`config.mk`:
```
export PLATFORM = asap7
export DESIGN_NAME = ram_arbiter
export DESIGN_NICKNAME = d
export VERILOG_FILES = /design/src/rtl/ram_arbiter_pkg.sv /design/src/rtl/ram_arbiter_sat_cnt.sv /design/src/rtl/ram_arbiter.sv
export SDC_FILE = /design/constraint.sdc
export NUM_CORES = 1
export LEC_CHECK = 0
export BUFFER_PORTS_ARGS = -buffer_cell BUFx2_ASAP7_75t_R
export CAP_MARGIN = 30
export CORE_MARGIN = 1.5
export CORE_UTILIZATION = 28
export CORNER = TC
export CTS_CLUSTER_SIZE = 20
export DETAILED_ROUTE_END_ITERATION = 8
export GPL_ROUTABILITY_DRIVEN = 1
export GPL_TIMING_DRIVEN = 0
export PLACE_DENSITY = 0.79
export SYNTH_ARGS = -nofsm -noshare
export SYNTH_HDL_FRONTEND = slang
export SYNTH_SLANG_ARGS = --single-unit
```
`constraint.sdc`:
```
# times in ps, capacitances in fF
create_clock -name clk -period 220 [get_ports clk]
set_clock_uncertainty 20 [all_clocks]
set_input_delay 22 -clock clk [delete_from_list [all_inputs] [get_ports clk]]
set_output_delay 22 -clock clk [all_outputs]
set_load 0.5 [all_outputs]
```
`src/rtl/ram_arbiter_pkg.sv`:
```
// ---------------------------------------------------------------------------
// ram_arbiter_pkg
// Shared types and widths for the data-RAM arbiter.
//   DataWidth / INS_ADDR_BUS : default data and address widths of the SOPC.
//   arb_state_e              : arbiter FSM states (S_CPU default, S_DMA burst).
//   arb_owner_e              : per-cycle RAM owner (NONE / CPU / DMA).
// ---------------------------------------------------------------------------
package ram_arbiter_pkg;

  localparam int DataWidth    = 32;
  localparam int INS_ADDR_BUS = 32;

  typedef enum logic {
    S_CPU = 1'b0,
    S_DMA = 1'b1
  } arb_state_e;

  typedef enum logic [1:0] {
    OWN_NONE = 2'd0,
    OWN_CPU  = 2'd1,
    OWN_DMA  = 2'd2
  } arb_owner_e;

endpackage

```
`src/rtl/ram_arbiter_sat_cnt.sv`:
```
// ---------------------------------------------------------------------------
// arb_sat_cnt
// 32-bit event counter that sticks at all-ones instead of wrapping.
// Ports:
//   clk   : clock, rising edge
//   rst_n : asynchronous active-low reset, clears the count
//   en    : count this cycle
//   cnt   : current count
// ---------------------------------------------------------------------------
module arb_sat_cnt (
  input  logic        clk,
  input  logic        rst_n,
  input  logic        en,
  output logic [31:0] cnt
);

  always_ff @(posedge clk or negedge rst_n) begin
    if (!rst_n) begin
      cnt <= '0;
    end else if (en && (cnt != 32'hFFFF_FFFF)) begin
      cnt <= cnt + 32'd1;
    end
  end

endmodule

```
`src/rtl/ram_arbiter.sv`:
```
// ---------------------------------------------------------------------------
// ram_arbiter
// Shares the single-port data RAM between the CPU data port (master 0,
// default priority) and a DMA/loader port (master 1, req/gnt handshake).
// A wait counter forces a bounded DMA burst after MAX_WAIT contended cycles,
// and a burst counter returns the RAM to the CPU after MAX_BURST beats.
//
// Optional feature macro: ARB_PERF_CNT_EN
//   adds stall_cycles / dma_beats saturating performance counters.
//
// Ports:
//   clk, rst_n                : clock, asynchronous active-low reset
//   m0_ram_en .. m0_wdata     : CPU request (enable, write, lanes, addr, data)
//   m0_rdata, cpu_stall       : CPU read data, pipeline hold
//   m1_req .. m1_wdata        : DMA request (req, write, lanes, addr, data)
//   m1_gnt, m1_rdata          : DMA beat accepted, DMA read data
//   ram_en .. data_to_ram     : RAM command
//   data_from_ram             : RAM read data (combinational)
//   stall_cycles, dma_beats   : perf counters (ARB_PERF_CNT_EN only)
// ---------------------------------------------------------------------------
module ram_arbiter
  import ram_arbiter_pkg::*;
#(
  parameter int DW        = DataWidth,
  parameter int AW        = INS_ADDR_BUS,
  parameter int MAX_WAIT  = 8,
  parameter int MAX_BURST = 4
) (
  input  logic          clk,
  input  logic          rst_n,
  input  logic          m0_ram_en,
  input  logic          m0_wr_en,
  input  logic [3:0]    m0_bits_sel,
  input  logic [AW-1:0] m0_addr,
  input  logic [DW-1:0] m0_wdata,
  output logic [DW-1:0] m0_rdata,
  output logic          cpu_stall,
  input  logic          m1_req,
  input  logic          m1_wr_en,
  input  logic [3:0]    m1_bits_sel,
  input  logic [AW-1:0] m1_addr,
  input  logic [DW-1:0] m1_wdata,
  output logic          m1_gnt,
  output logic [DW-1:0] m1_rdata,
  output logic          ram_en,
  output logic          wr_en,
  output logic [3:0]    Bits_Sel,
  output logic [AW-1:0] ram_addr_o,
  output logic [DW-1:0] data_to_ram,
  input  logic [DW-1:0] data_from_ram
`ifdef ARB_PERF_CNT_EN
  ,
  output logic [31:0]   stall_cycles,
  output logic [31:0]   dma_beats
`endif
);

  localparam int WCW = $clog2(MAX_WAIT) + 1;
  localparam int BCW = $clog2(MAX_BURST) + 1;
  localparam logic [WCW-1:0] WAIT_LAST  = WCW'(MAX_WAIT - 1);
  localparam logic [BCW-1:0] BURST_LAST = BCW'(MAX_BURST - 1);

  arb_state_e     st, st_nxt;
  arb_owner_e     owner;
  logic [WCW-1:0] wait_cnt, wait_nxt;
  logic [BCW-1:0] burst_cnt, burst_nxt;

  // Owner is decided in the same cycle as the request. Holding reset forces
  // NONE so every output is zero regardless of what the masters drive.
  always_comb begin
    owner = OWN_NONE;
    if (rst_n) begin
      if (st == S_DMA) begin
        if (m1_req)         owner = OWN_DMA;
        else if (m0_ram_en) owner = OWN_CPU;
      end else begin
        if (m0_ram_en)      owner = OWN_CPU;
        else if (m1_req)    owner = OWN_DMA;
      end
    end
  end

  always_comb begin
    ram_en      = 1'b0;
    wr_en       = 1'b0;
    Bits_Sel    = '0;
    ram_addr_o  = '0;
    data_to_ram = '0;
    m0_rdata    = '0;
    m1_rdata    = '0;
    cpu_stall   = 1'b0;
    m1_gnt      = 1'b0;
    case (owner)
      OWN_CPU: begin
        ram_en      = 1'b1;
        wr_en       = m0_wr_en;
        Bits_Sel    = m0_bits_sel;
        ram_addr_o  = m0_addr;
        data_to_ram = m0_wdata;
        m0_rdata    = data_from_ram;
      end
      OWN_DMA: begin
        ram_en      = 1'b1;
        wr_en       = m1_wr_en;
        Bits_Sel    = m1_bits_sel;
        ram_addr_o  = m1_addr;
        data_to_ram = m1_wdata;
        m1_rdata    = data_from_ram;
        m1_gnt      = 1'b1;
        // The CPU only needs to be held if it actually wanted the RAM.
        cpu_stall   = m0_ram_en;
      end
      default: ;
    endcase
  end

  always_comb begin
    st_nxt    = st;
    wait_nxt  = wait_cnt;
    burst_nxt = burst_cnt;
    case (st)
      S_CPU: begin
        burst_nxt = '0;
        if (m1_req && m0_ram_en) begin
          // Contended cycle: the DMA loses, but only MAX_WAIT times in a row.
          if (wait_cnt == WAIT_LAST) begin
            st_nxt   = S_DMA;
            wait_nxt = '0;
          end else begin
            wait_nxt = wait_cnt + WCW'(1);
          end
        end else begin
          wait_nxt = '0;
        end
      end
      S_DMA: begin
        wait_nxt = '0;
        if (!m1_req || (burst_cnt == BURST_LAST)) begin
          st_nxt    = S_CPU;
          burst_nxt = '0;
        end else begin
          burst_nxt = burst_cnt + BCW'(1);
        end
      end
      default: begin
        st_nxt    = S_CPU;
        wait_nxt  = '0;
        burst_nxt = '0;
      end
    endcase
  end

  always_ff @(posedge clk or negedge rst_n) begin
    if (!rst_n) begin
      st        <= S_CPU;
      wait_cnt  <= '0;
      burst_cnt <= '0;
    end else begin
      st        <= st_nxt;
      wait_cnt  <= wait_nxt;
      burst_cnt <= burst_nxt;
    end
  end

`ifdef ARB_PERF_CNT_EN
  arb_sat_cnt u_stall_cnt (
    .clk   (clk),
    .rst_n (rst_n),
    .en    (cpu_stall),
    .cnt   (stall_cycles)
  );

  arb_sat_cnt u_beat_cnt (
    .clk   (clk),
    .rst_n (rst_n),
    .en    (m1_gnt),
    .cnt   (dma_beats)
  );
`endif

endmodule

```
`asap7_excerpts/config.mk`:
```
# From asap7/config.mk (excerpt)
# The design's config.mk overrides what is set with ?=.
export DONT_USE_CELLS          = *x1p*_ASAP7* *xp*_ASAP7*
export DONT_USE_CELLS          += SDF* ICG*
export IO_PLACER_H             ?= M4
export IO_PLACER_V             ?= M5
export MIN_ROUTING_LAYER       ?= M2
export MIN_CLK_ROUTING_LAYER   ?= M4
export MAX_ROUTING_LAYER       ?= M7
```
`asap7_excerpts/tech.lef`:
```
# From asap7/lef/asap7_tech_1x_201209.lef (excerpt)
LAYER M2
  TYPE ROUTING ;
  DIRECTION HORIZONTAL ;
  WIDTH 0.018 ;
  PITCH 0.045 0.036 ;
END M2
LAYER M3
  TYPE ROUTING ;
  DIRECTION VERTICAL ;
  PITCH 0.036 ;
  WIDTH 0.018 ;
END M3
LAYER M4
  TYPE ROUTING ;
  DIRECTION HORIZONTAL ;
  PITCH 0.048 ;
  WIDTH 0.024 ;
END M4
LAYER M5
  TYPE ROUTING ;
  DIRECTION VERTICAL ;
  PITCH 0.048 ;
  WIDTH 0.024 ;
END M5
LAYER M6
  TYPE ROUTING ;
  DIRECTION HORIZONTAL ;
  PITCH 0.064 ;
  WIDTH 0.032 ;
END M6
LAYER M7
  TYPE ROUTING ;
  DIRECTION VERTICAL ;
  PITCH 0.064 ;
  WIDTH 0.032 ;
  TYPE ROUTING ;
  DIRECTION VERTICAL ;
END M7
# From asap7/lef/asap7sc7p5t_28_R_1x_220121a.lef (excerpt)
SITE asap7sc7p5t
  CLASS CORE ;
  SIZE 0.054 BY 0.270 ;
END asap7sc7p5t
```
`asap7_excerpts/setRC.tcl`:
```
# From asap7/setRC.tcl (excerpt)
# kohm/um and fF/um, for estimates until the routed wires are extracted.
set_layer_rc -layer M2 -resistance 4.62311E-02 -capacitance 1.84542E-01
set_layer_rc -layer M3 -resistance 3.63251E-02 -capacitance 1.53955E-01
set_layer_rc -layer M4 -resistance 2.03083E-02 -capacitance 1.89434E-01
set_layer_rc -layer M5 -resistance 1.93005E-02 -capacitance 1.71593E-01
set_layer_rc -layer M6 -resistance 1.18619E-02 -capacitance 1.76146E-01
set_layer_rc -layer M7 -resistance 1.25311E-02 -capacitance 1.47030E-01
set_wire_rc -signal -resistance 3.23151E-02 -capacitance 1.73323E-01
set_wire_rc -clock -resistance 5.13971E-02 -capacitance 1.44549E-01
```
`asap7_excerpts/cells.lib`:
```
/* Parts of the Liberty data used for synthesis and timing (excerpt, values as in the source).
   Cells: for some kinds of gate, the type with the most total area after synthesis of the first
   run. It also covers part of the worst setup path after synthesis of the first run. Delay tables
   are given for some arcs of that path, cut to the rows and columns near its slews and loads. Where
   several tables fit an arc's edges, the slowest sets its delay; tables that set no delay on this
   path are left out. Further tables are examples, with their first few index points only. Units and
   nominal conditions, the same in each file, are given once. Everything else is left out. */
/* asap7/lib/NLDM/asap7sc7p5t_AO_RVT_TT_nldm_211120.lib.gz */
library (asap7sc7p5t_AO_RVT_TT_nldm_211120) {
  delay_model : table_lookup;
  capacitive_load_unit (1,ff);
  leakage_power_unit : "1pW";
  time_unit : "1ps";
  voltage_unit : "1V";
  input_threshold_pct_fall : 50;
  input_threshold_pct_rise : 50;
  nom_temperature : 25;
  nom_voltage : 0.7;
  output_threshold_pct_fall : 50;
  output_threshold_pct_rise : 50;
  slew_lower_threshold_pct_fall : 10;
  slew_lower_threshold_pct_rise : 10;
  slew_upper_threshold_pct_fall : 90;
  slew_upper_threshold_pct_rise : 90;
  operating_conditions (PVT_0P7V_25C) {
    process : 1;
    temperature : 25;
    voltage : 0.7;
  }
  lu_table_template (delay_template_7x7_x1) {
    variable_1 : input_net_transition;
    variable_2 : total_output_net_capacitance;
  }
  power_lut_template (power_template_7x7_x1) {
    variable_1 : input_transition_time;
    variable_2 : total_output_net_capacitance;
  }
  cell (AO22x2_ASAP7_75t_R) {
    area : 0.1458;
    leakage_power () {
      value : 189.949;
    }
    pin (Y) {
      direction : output;
      function : "(A1 * A2) + (B1 * B2)";
      timing () {
        related_pin : "B1";
        timing_sense : positive_unate;
        timing_type : combinational;
        when : "(!A1 * A2 * B2)";
        cell_fall (delay_template_7x7_x1) {
          index_1 ("5, 10, 20, 40");
          index_2 ("1.44, 2.88, 5.76");
          values ( \
            "26.075, 29.6046, 35.3945", \
            "27.6212, 31.1223, 36.8891", \
            "30.5679, 34.0833, 39.8921", \
            "37.2346, 40.7668, 46.4842" \
          );
        }
      }
      internal_power () {
        related_pin : "B2";
        when : "(!A1 * !A2 * B1)";
        rise_power (power_template_7x7_x1) {
          index_1 ("5, 10, 20");
          index_2 ("1.44, 2.88");
          values ( \
            "0.166602, 0.174744", \
            "0.162717, 0.170307", \
            "0.15372, 0.161137" \
          );
        }
      }
    }
    pin (A1) {
      direction : input;
      capacitance : 0.510194;
      rise_capacitance : 0.510194;
      fall_capacitance : 0.509148;
    }
    pin (A2) {
      direction : input;
      capacitance : 0.558678;
      rise_capacitance : 0.552116;
      fall_capacitance : 0.558678;
    }
    pin (B1) {
      direction : input;
      capacitance : 0.546109;
      rise_capacitance : 0.546109;
      fall_capacitance : 0.537744;
    }
    pin (B2) {
      direction : input;
      capacitance : 0.584891;
      rise_capacitance : 0.584861;
      fall_capacitance : 0.584891;
    }
  }
}
/* asap7/lib/NLDM/asap7sc7p5t_INVBUF_RVT_TT_nldm_220122.lib.gz */
library (asap7sc7p5t_INVBUF_RVT_TT_nldm_211120) {
  lu_table_template (delay_template_7x7_x1) {
    variable_1 : input_net_transition;
    variable_2 : total_output_net_capacitance;
  }
  cell (BUFx6f_ASAP7_75t_R) {
    area : 0.1458;
    pin (Y) {
      direction : output;
      function : "A";
      timing () {
        related_pin : "A";
        timing_sense : positive_unate;
        timing_type : combinational;
        cell_fall (delay_template_7x7_x1) {
          index_1 ("5, 10, 20");
          index_2 ("2.88, 5.76, 11.52");
          values ( \
            "15.8558, 18.1043, 21.8641", \
            "17.6858, 19.9362, 23.7036", \
            "21.2604, 23.4789, 27.2467" \
          );
        }
      }
    }
    pin (A) {
      direction : input;
      capacitance : 1.20287;
      rise_capacitance : 1.20169;
      fall_capacitance : 1.20287;
    }
  }
  cell (INVx2_ASAP7_75t_R) {
    area : 0.05832;
    pin (Y) {
      direction : output;
      function : "!A";
      timing () {
        related_pin : "A";
        timing_sense : negative_unate;
        timing_type : combinational;
        cell_fall (delay_template_7x7_x1) {
          index_1 ("20, 40");
          index_2 ("1.44, 2.88");
          values ( \
            "9.59509, 12.9774", \
            "12.5998, 17.2747" \
          );
        }
      }
    }
    pin (A) {
      direction : input;
      capacitance : 1.19281;
      rise_capacitance : 1.19281;
      fall_capacitance : 1.19161;
    }
  }
}
/* asap7/lib/NLDM/asap7sc7p5t_OA_RVT_TT_nldm_211120.lib.gz */
library (asap7sc7p5t_OA_RVT_TT_nldm_211120) {
  lu_table_template (delay_template_7x7_x1) {
    variable_1 : input_net_transition;
    variable_2 : total_output_net_capacitance;
  }
  cell (OA211x2_ASAP7_75t_R) {
    area : 0.11664;
    pin (Y) {
      direction : output;
      function : "(A1 * B * C) + (A2 * B * C)";
      timing () {
        related_pin : "A2";
        timing_sense : positive_unate;
        timing_type : combinational;
        cell_fall (delay_template_7x7_x1) {
          index_1 ("10, 20, 40");
          index_2 ("1.44, 2.88");
          values ( \
            "32.887, 36.8456", \
            "35.7935, 39.7477", \
            "42.454, 46.3592" \
          );
        }
      }
    }
    pin (A1) {
      direction : input;
      capacitance : 0.488092;
      rise_capacitance : 0.483123;
      fall_capacitance : 0.488092;
    }
    pin (A2) {
      direction : input;
      capacitance : 0.516908;
      rise_capacitance : 0.516651;
      fall_capacitance : 0.516908;
    }
    pin (B) {
      direction : input;
      capacitance : 0.393812;
      rise_capacitance : 0.393812;
      fall_capacitance : 0.387549;
    }
    pin (C) {
      direction : input;
      capacitance : 0.404454;
      rise_capacitance : 0.404454;
      fall_capacitance : 0.395856;
    }
  }
}
/* asap7/lib/NLDM/asap7sc7p5t_SEQ_RVT_TT_nldm_220123.lib */
library (asap7sc7p5t_SEQ_RVT_TT_nldm_220123) {
  lu_table_template (delay_template_7x7) {
    variable_1 : input_net_transition;
    variable_2 : total_output_net_capacitance;
  }
  cell (DFFASRHQNx1_ASAP7_75t_R) {
    area : 0.37908;
    leakage_power () {
      value : 288.555;
    }
    pin (QN) {
      direction : output;
      function : "IQN";
      timing () {
        related_pin : "CLK";
        timing_sense : non_unate;
        timing_type : rising_edge;
        cell_rise (delay_template_7x7) {
          index_1 ("5, 10");
          index_2 ("0.72, 1.44, 2.88, 5.76");
          values ( \
            "51.286, 56.4726, 65.0016, 79.1087", \
            "53.0107, 58.1956, 66.7304, 80.8384" \
          );
        }
      }
    }
    pin (CLK) {
      direction : input;
      capacitance : 0.462899;
      rise_capacitance : 0.462899;
      fall_capacitance : 0.461096;
    }
    pin (D) {
      direction : input;
      capacitance : 0.561679;
      rise_capacitance : 0.561679;
      fall_capacitance : 0.558755;
    }
    pin (RESETN) {
      direction : input;
      capacitance : 0.73979;
      rise_capacitance : 0.73979;
      fall_capacitance : 0.737324;
    }
    pin (SETN) {
      direction : input;
      capacitance : 1.07945;
      rise_capacitance : 1.07724;
      fall_capacitance : 1.07945;
    }
    ff (IQN,IQNN) {
      clear : "!SETN";
      clocked_on : "CLK";
      next_state : "!D";
      preset : "!RESETN";
    }
  }
}
/* asap7/lib/NLDM/asap7sc7p5t_SIMPLE_RVT_TT_nldm_211120.lib.gz */
library (asap7sc7p5t_SIMPLE_RVT_TT_nldm_211120) {
  power_lut_template (power_template_7x7_x1) {
    variable_1 : input_transition_time;
    variable_2 : total_output_net_capacitance;
  }
  cell (AND2x2_ASAP7_75t_R) {
    area : 0.08748;
    leakage_power () {
      value : 149.786;
    }
    pin (Y) {
      direction : output;
      function : "(A * B)";
      internal_power () {
        related_pin : "B";
        rise_power (power_template_7x7_x1) {
          index_1 ("5, 10");
          index_2 ("1.44, 2.88, 5.76");
          values ( \
            "0.175097, 0.183024, 0.191141", \
            "0.171715, 0.179555, 0.187858" \
          );
        }
      }
    }
    pin (A) {
      direction : input;
      capacitance : 0.483326;
      rise_capacitance : 0.483326;
      fall_capacitance : 0.470103;
    }
    pin (B) {
      direction : input;
      capacitance : 0.526322;
      rise_capacitance : 0.526025;
      fall_capacitance : 0.526322;
    }
  }
}
```
=== Use of the excerpt's cells after synthesis of the first run ===
{| class="wikitable"
|+ Instances and area
! library cell !! number !! area (sq um)
|-
| AO22x2 || 58 || 8.456
|-
| AND2x2 || 67 || 5.861
|-
| DFFASRHQNx1 || 8 || 3.033
|-
| BUFx6f || 10 || 1.458
|-
| OA211x2 || 3 || 0.350
|-
| INVx2 || 1 || 0.058
|-
| types not in the excerpt (12) || 42 || 5.293
|-
| total || 189 || 24.509
|}

=== Slew, load and delay along the worst setup path after synthesis of the first run ===
Ideal clock, no wire load.

* Path kind: reg2out
* Clock arrival at the launching flip-flop: 0.0 ps

{| class="wikitable"
|+ Arc by arc
! library cell !! arc !! transitions !! input transition (ps) !! load capacitance (fF) !! arc delay (ps)
|-
| DFFASRHQNx1 || CLK -> QN || rise -> rise || 0.0 || 2.26 || 59.6
|-
| INVx2 || A -> Y || rise -> fall || 33.7 || 2.13 || 13.7
|-
| OA211x2 || A2 -> Y || fall -> fall || 14.8 || 2.27 || 36.6
|-
| BUFx6f || A -> Y || fall -> fall || 18.4 || 9.26 || 25.2
|-
| BUFx6f || A -> Y || fall -> fall || 15.3 || 5.38 || 21.5
|-
| AO22x2 || B1 -> Y || fall -> fall || 10.9 || 0.50 || 25.6
|}

* Arrival time: 182.2 ps
* Data required time: 178.0 ps
* Slack: -4.2 ps

==> metrics, run 1 <==
Worst-Margin Slew 45.2 ps; post-synthesis instance area 24.5 um2; number of maximum-capacitance violations 0; TritonCTS clock tree built; cell area power density 4590 nW/um2; peak fanout along the critical path 10; floorplan die width 12.4 um; Async SR Flop Fraction 1.00; worst hold stages 3; failing checks negative setup slack; Final GP Congestion 0.585; depth of the most critical reg-to-reg path 3; number of antenna cells inserted 0; wire length of the first global-routing pass 2100 um; placed inst area 49.3 um2; clk buf depth 2; WL final 1550 um; share of final-layout standard cells stronger than drive strength 1 0.921; routed vias/inst 6.27; clock input transition at the sequential cells of the worst setup and hold paths 16 ps; top cell type by total area after synthesis AO22x2; final sum of negative setup slack -9315 ps; WL M2 452 um; number of non-filler instances in the completed layout 587; data required time of the worst path 178 ps; total congestion overflow 0; overall global routing resource usage 0.112; placed cell count 573; leading post-synthesis cells by instance count AND2x2, AO22x2, AO22x1; DP Wirelength 1360 um; post-synthesis sequential area ratio 0.124; Cell Rows 34; leakage power 64.1 nW; Post-Place Setup Slack -36.7 ps; endpoint of the worst setup timing path data_to_ram[9]; largest cells by area after synthesis AO22x2, AND2x2, DFFASRHQNx1; fin crit period 295 ps; # DRC 0; Die Y-Extent 12.4 um; unrepaired setup endpoints after global routing true; Top Metal Used M5; max-slew violation count 0; count of antenna-violating nets left after detailed routing 0; synthesized area divided by synthesized cell count 0.130 um2; M4 routed WL 255 um; number of sinks on the clock net 8; Critical Path Start st$_DFF_PN0_; Critical Setup Path Class register to output pin; reg2reg start wait_cnt[0]$_DFF_PN0_; area of the die 153 um2; register-to-register setup slack 29 ps; CP arrival 253 ps; depth of the CTS H-tree 1; tightest slew margin relative to the limit 0.859; Post-synth top flop DFFASRHQNx1; starting utilization of the core area 0.286; net count reported at finish 695; total via count in the routed design 3682; VDD IR max 1.05 mV; status finished, violations left; insertion delay to the later sink of the worst-skew pair 38 ps; I/O Buffers 309; most repeated cell in the gate-level netlist after synthesis AND2x2; routed wire length on M3 657 um; Root Buffer Master BUFx2; worst flop-to-flop path endpoint st$_DFF_PN0_; endpoints failing setup 135; maximum clock frequency 3390 MHz; number of synthesized register bits 8; area overhead of the layout relative to synthesis 123%; Tightest Hold Check Type input port to register; share of the synthesized area in the top cell type 0.345; floorplan core area 85.8 um2; number of clock buffers inserted by TritonCTS 3; hold violation total from the final report 0; largest net degree at the start of global routing 11; Final Cell Area 54.6 um2; Startpoint Class register; io pins 310; number of library cell types mapped by synthesis 18; category of the worst setup path capture point output pin; smallest setup slack after layout -74.7 ps; number of instances in the synthesized netlist 189; post-DR wirelength/cell 2.63 um; number of DRC markers after the initial detailed-route iteration 25; DR pass1 iterations 2; crit share post-route 1.34; number of warnings printed during yosys synthesis 1; via count of the first global-routing pass 3556
-- area by class of cell --
cell class	instances	area, um2
buffer	22	4.08
clock buffer	3	0.219
fill	427	31.1
inverter	6	0.277
multi-input combinational	152	18.8
sequential	8	3.03
tap	68	1.98
tie	8	0.350
timing repair buffer	320	25.9
-- worst max-delay path, cell delays in order, from the launching register on --
cell and delay, ps:
DFFASRHQNx1 68, OA211x2 49, BUFx6f 30, BUFx12f 23, AO22x2 25, BUFx3 17
-- stage by stage --
| step | util | total power, mW | hold slack [ps] |
|---|---|---|---|
| final | 0.637 | 0.251 | 6.61 |
| after global routing | 0.637 | 0.261 | 6.61 |
| after CTS | 0.607 | 0.237 | 6.22 |
| after detailed placement | 0.575 | 0.196 | 5.00 |
| after global placement | 0.575 | 0.194 | 4.69 |
| after floorplan | - | 0.0933 | -19.2 |
-- sequential cells by signal, indices dropped and copies added (netlist names) --
signal	flops
st	1
wait_cnt	4
burst_cnt	3
-- kinds of logic (layout without fill, tap and decap cells) --
group | after synthesis | in the layout | share of synthesized area
AOI/OAI and AO/OA | 75 | 75 | 0.432
buffers and inverters | 28 | 351 | 0.162
DFF | 8 | 8 | 0.124
xor gates and xnor gates | 2 | 2 | 0.0131
other | 1 | 8 | 0.00178
and+or+nand+nor | 75 | 75 | 0.268
-- cells in the final DEF, fill, tap and decap left out, drive strengths merged --
master	n
OAI21	1
AND2	67
AND3	6
XOR2	2
AO22	69
TIEHI	8
BUF	345
OA21	1
AO32	1
OA211	3
OR3	2
DFFASRHQN	8
INV	6
-- worst min-delay path by stage --
stage	start	to	slack, ps
2_1_floorplan	rst_n	burst_cnt[0]$_DFF_PN0_	-19
3_3_place_gp	rst_n	burst_cnt[0]$_DFF_PN0_	5
3_5_place_dp	rst_n	wait_cnt[3]$_DFF_PN0_	5
4_1_cts	m1_req	burst_cnt[1]$_DFF_PN0_	6
5_1_grt	m1_req	burst_cnt[1]$_DFF_PN0_	7
6_report	m1_req	burst_cnt[1]$_DFF_PN0_	7
-- what timing repair did --
action,CTS,global route
cloned,3,2
setup buffers,2,0
hold endpoints to repair,10,0
resized for setup,52,77
hold buffers,4,0
pin swaps,3,2
setup endpoints to repair,135,135
-- metal layers --
metal	global-route usage	vias to the layer above
M6	0	0
M4	0.0700	187
M3	0.215	408
M7	0	-
M2	0.202	1740
M1	-	1347
M5	0.0640	0
-- power breakdown --
| part | total (mW) | leakage [nW] | switching [mW] | internal [mW] |
|---|---|---|---|---|
| sequential | 0.0254 | 1.14 | 0.000673 | 0.0247 |
| combinational | 0.197 | 62.7 | 0.0632 | 0.133 |
| clock | 0.0289 | 0.205 | 0.0150 | 0.0139 |
| total | 0.251 | 64.1 | 0.0788 | 0.172 |
Power figures use the tool's default switching activity.
==> run 2: changes to the inputs <==
CORE_UTILIZATION = 34   (was 28)
PLACE_DENSITY = 0.89   (was 0.79)
clock period = 383 ps   (was 220 ps; I/O delays follow)
==> run 2 against run 1 <==
Critical path type unchanged. Core utilization grew 6.1 points. The run now ends clean. Global-route usage increased by 1.3 points. Sequential power down 43%. Combinational power is 51% lower. Routed wire length down 6.9%.
==> metrics, run 2 (synthesized netlist as in run 1, its figures left out) <==
net count reported at finish 686; fin crit period 314 ps; post-DR wirelength/cell 2.52 um; count of fill cells added during filler insertion 429; worst hold slack across all endpoints 5.23 ps; number of maximum-capacitance violations 0; insertion delay to the later sink of the worst-skew pair 37 ps; floorplan die width 11.5 um; largest net degree at the start of global routing 11; clock input transition at the sequential cells of the worst setup and hold paths 15 ps; peak fanout along the critical path 10; GR M3 Demand/Resource 0.237; VDD IR max 0.656 mV; Final GP Congestion 0.600; hold violation total from the final report 0; leading registers by flop count wait_cnt: 4 flops, burst_cnt: 3 flops, st: 1 flops; overall global routing resource usage 0.125; Die Y-Extent 11.5 um; data required time of the worst path 325 ps; busiest layer in global routing M3; # DRC 0; number of clock buffers inserted by TritonCTS 3; core occupancy in the finished layout 0.698; Tightest Hold Check Type input port to register; commonest cells after routing, fill and taps aside BUFx2, AND2x2, AO22x2; placed cell count 567; depth of the CTS H-tree 1; placed inst area 49.1 um2; post-CTS setup repair buffer count 0; number of non-filler instances in the completed layout 572; max-slew violation count 0; wire length of the first global-routing pass 2090 um; smallest setup slack after layout 68.5 ps; TritonCTS clock tree built; total congestion overflow 0; via count of the first global-routing pass 3477; maximum clock frequency 3180 MHz; number of DRC markers after the initial detailed-route iteration 54; CP arrival 256 ps; Startpoint Class register; area of the die 132 um2; status finished, final reports clean; Storage cell area 3.03 um2; clk buf depth 2; Root Buffer Master BUFx2; count of antenna-violating nets left after detailed routing 0; crit share post-route 0.821; starting utilization of the core area 0.345; cell area power density 2570 nW/um2; io pins 310; Overall Power 0.127 mW; WL final 1440 um; Final Cell Area 49.5 um2; endpoints failing setup 0; Cell Rows 31; final sum of negative setup slack 0 ps; Critical Setup Path Class register to output pin; number of antenna cells inserted 0; area overhead of the layout relative to synthesis 102%; category of the worst setup path capture point output pin; routed vias/inst 6.27; I/O Buffers 309; number of sinks on the clock net 8; DP Wirelength 1330 um; floorplan core area 71.0 um2; register-to-register setup slack 192 ps; tightest slew margin relative to the limit 0.854; Worst-Margin Slew 46.8 ps; leakage power 52.3 nW; DR pass1 iterations 2; share of final-layout standard cells stronger than drive strength 1 0.918; unrepaired setup endpoints after global routing false; Largest register FFs 4; Post-Place Setup Slack 107 ps; commonest non-fill, non-tap cell in the layout BUFx2; total via count in the routed design 3586; most flop-heavy register wait_cnt; global routing usage on M4 0.0771; M2 global-route usage 0.218; area taken by multi-input logic gates 17.5 um2
[run 2: changes by cell type in the layout (fill, tap and decap cells not counted), sizes merged]
| cell | previous run | this run |
|---|---|---|
| BUF | 345 | 336 |
[run 2: what timing repair did]
| item | in CTS | in global routing |
|---|---|---|
| hold buffers | 2 | 0 |
| gates resized for setup | 0 | 0 |
| endpoints found under the hold margin | 8 | 0 |
[run 2: report_power, final]
| group | total (mW) | leakage, nW | internal [mW] | switching (mW) |
|---|---|---|---|---|
| registers | 0.0146 | 1.14 | 0.0142 | 0.000391 |
| clock network | 0.0157 | 0.205 | 0.00799 | 0.00770 |
| logic | 0.0970 | 51.0 | 0.0648 | 0.0321 |
[run 2: routing by layer]
layer	vias to the layer above	share of wire	wire length, um
M1	1329	-	-
M2	1653	0.28	408
M3	409	0.42	598
M4	193	0.16	235
M5	2	0.14	196
M6	0	0	0
M7	-	0	0
[run 2: critical path: stages, from the launching register on]
cell	delay, ps
DFFASRHQNx1	66
INVx2	15
OA211x2	38
BUFx6f	26
BUFx3	28
AND2x2	23
BUFx2	18
[run 2: area by class of cell]
type                    count  share of cell area
well taps                  62              0.0365
inverters                   6             0.00559
repair buffers            311               0.458
multi-input cells         152               0.353
plain buffers              22              0.0745
tie cells                   8             0.00707
clock buffers               3             0.00442
flip-flops and latches      8              0.0612
[run 2: worst paths after layout]
check	start	endpoint	cells after the start
max in group asynchronous	rst_n	wait_cnt[2]$_DFF_PN0_	3
max reg2reg	wait_cnt[0]$_DFF_PN0_	st$_DFF_PN0_	3
max	st$_DFF_PN0_	m1_rdata[20]	6
min reg2reg	wait_cnt[3]$_DFF_PN0_	wait_cnt[3]$_DFF_PN0_	2
min	m1_req	burst_cnt[0]$_DFF_PN0_	2
min in group asynchronous	rst_n	st$_DFF_PN0_	3
==> run 3: changes to the inputs <==
CORE_UTILIZATION = 31   (was 34)
PLACE_DENSITY = 0.83   (was 0.89)
clock period = 300 ps   (was 383 ps; I/O delays follow)
==> run 3 against run 2 <==
The run now ends with negative setup slack unresolved. Core utilization decreased by 3.5 points. Total power grew 31%. Non-clock buffer count rose by 6. Critical path depth is the same. Final area rose by 2.5%. Clock-buffer cell count unchanged. Hold slack improved by 2.4 ps. Sequential share of layout area fell by 0.15 points. Sequential power rose by 27%. Via count shrank 1.0%. Critical endpoint is now data_to_ram[25]. Largest cell class unchanged.
==> metrics, run 3 (synthesized netlist as in run 1, its figures left out) <==
area overhead of the layout relative to synthesis 107%; share of total power in sequential cells 0.112; peak fanout along the critical path 10; commonest cells after routing, fill and taps aside BUFx2, AND2x2, AO22x2; endpoints failing setup 17; cell depth of the worst setup path 6; DR pass1 iterations 2; Top Metal Used M5; Root Buffer Master BUFx2; area of the die 141 um2; WL final 1430 um; cell family with the largest share of critical-path delay buffers and inverters; Die Y-Extent 11.9 um; cell at the slowest stage of the critical path DFFASRHQNx1; number of clock buffers inserted by TritonCTS 3; number of maximum-capacitance violations 0; Cell Rows 32; CP arrival 252 ps; I/O Buffers 309; final sum of negative setup slack -7.70 ps; reg2reg start st$_DFF_PN0_; register-to-register setup slack 97 ps; number of antenna cells inserted 0; share of final-layout standard cells stronger than drive strength 1 0.919; core occupancy in the finished layout 0.663; most flop-heavy register wait_cnt; via count of the first global-routing pass 3336; Largest register FFs 4; crit share post-route 1.01; worst hold slack across all endpoints 7.63 ps; DP Wirelength 1300 um; TritonCTS clock tree built; clk buf depth 2; count of antenna-violating nets left after detailed routing 0; logic gate share of total power 0.767; leakage power 54.7 nW; switching pwr 0.0523 mW; Worst-Margin Slew 44.4 ps; number of buffer and inverter instances along the worst setup path 4; Critical Path Start st$_DFF_PN0_; VDD IR max 0.678 mV; clock network fraction of total power 0.121; M4 routed WL 283 um; fin crit period 302 ps; total congestion overflow 0; max-slew violation count 0; insertion delay to the later sink of the worst-skew pair 37 ps; depth of the CTS H-tree 1; category of the worst setup path capture point output pin; status finished, violations left; Critical Setup Path Class register to output pin; Startpoint Class register; post-DR wirelength/cell 2.46 um; failing checks negative setup slack; routed vias/inst 6.12; Tightest Hold Check Type input port to asynchronous set/reset pin; switching part of the total power 0.313; CP most frequent cell BUFx6f; floorplan die width 11.9 um; CP max stage delay 67 ps; count of fill cells added during filler insertion 444; Cell Chain, Critical Path INVx2 -> OA211x2 -> BUFx6f -> BUFx6f -> AO22x2 -> BUFx2; leading registers by flop count wait_cnt: 4 flops, burst_cnt: 3 flops, st: 1 flops; net count reported at finish 692; unrepaired setup endpoints after global routing true; number of sinks on the clock net 8; starting utilization of the core area 0.320; routed wire length on M3 535 um; largest net degree at the start of global routing 11; maximum clock frequency 3320 MHz; overall global routing resource usage 0.112; data required time of the worst path 250 ps; floorplan core area 76.5 um2; cell area power density 3290 nW/um2; tightest slew margin relative to the limit 0.861; Final GP Congestion 0.588; smallest setup slack after layout -1.53 ps; internal power 0.114 mW; # DRC 0; io pins 310; depth of the most critical reg-to-reg path 5; Overall Power 0.167 mW; clock input transition at the sequential cells of the worst setup and hold paths 15 ps; commonest non-fill, non-tap cell in the layout BUFx2; total via count in the routed design 3550; wire length of the first global-routing pass 1980 um; number of DRC markers after the initial detailed-route iteration 35; WL M2 397 um; hold violation total from the final report 0; worst flop-to-flop path endpoint burst_cnt[2]$_DFF_PN0_
## run 3: changes by cell type in the layout (fill, tap and decap cells not counted), sizes merged
cell / previous run / this run
BUF: 336 / 342
## run 3: area by class of cell
cell class              instances  area, um2  share of cell area
inverters                       6      0.277             0.00546
multi-input cells             152       17.5               0.345
well taps                      64       1.87              0.0368
repair buffers                317       23.5               0.463
plain buffers                  22       3.98              0.0784
tie cells                       8      0.350             0.00690
clock buffers                   3      0.219             0.00431
flip-flops and latches          8       3.03              0.0598
## run 3: worst min-delay path, cell delays in order
cell   delay (ps)
BUFx2          13
BUFx2          21
BUFx2          31
## run 3: how the worst max path moves through the flow
stage / endpoint
6_report: data_to_ram[25]
4_1_cts: ram_addr_o[14]
5_1_grt: ram_addr_o[2]
3_3_place_gp: ram_addr_o[14]
2_1_floorplan: data_to_ram[18]
3_5_place_dp: m1_rdata[11]
## run 3: metrics by stage
stage               setup slack [ps]  area (um2)  cells
global route                   -8.85        50.7    580
detailed placement              36.8        49.2    569
floorplan                       67.8        24.8    196
CTS                           -0.929        49.9    577
global placement                39.1        49.2    569
finish                         -1.53        50.7    580
## run 3: routing by layer
metal	GRT usage	vias up
M1	-	1341
M2	0.209	1619
M6	0	0
M3	0.198	407
M7	0	-
M4	0.0812	183
M5	0.0711	0
## run 3: timing repair
| action | in CTS | in global routing |
|---|---|---|
| pin swaps | 1 | 1 |
| endpoints found under the setup margin | 67 | 118 |
| resized for setup | 4 | 18 |
| hold endpoints to repair | 10 | 0 |
| setup buffers | 1 | 1 |
| hold buffers | 3 | 0 |
| cloned | 1 | 2 |
## run 3: power groups by stage
stage	clock network [mW]	logic (mW)	registers (mW)
floorplan	0	0.0494	0.0190
global placement	0	0.123	0.0190
detailed placement	0	0.124	0.0190
CTS	0.0202	0.125	0.0186
global route	0.0217	0.134	0.0186
finish	0.0203	0.128	0.0186
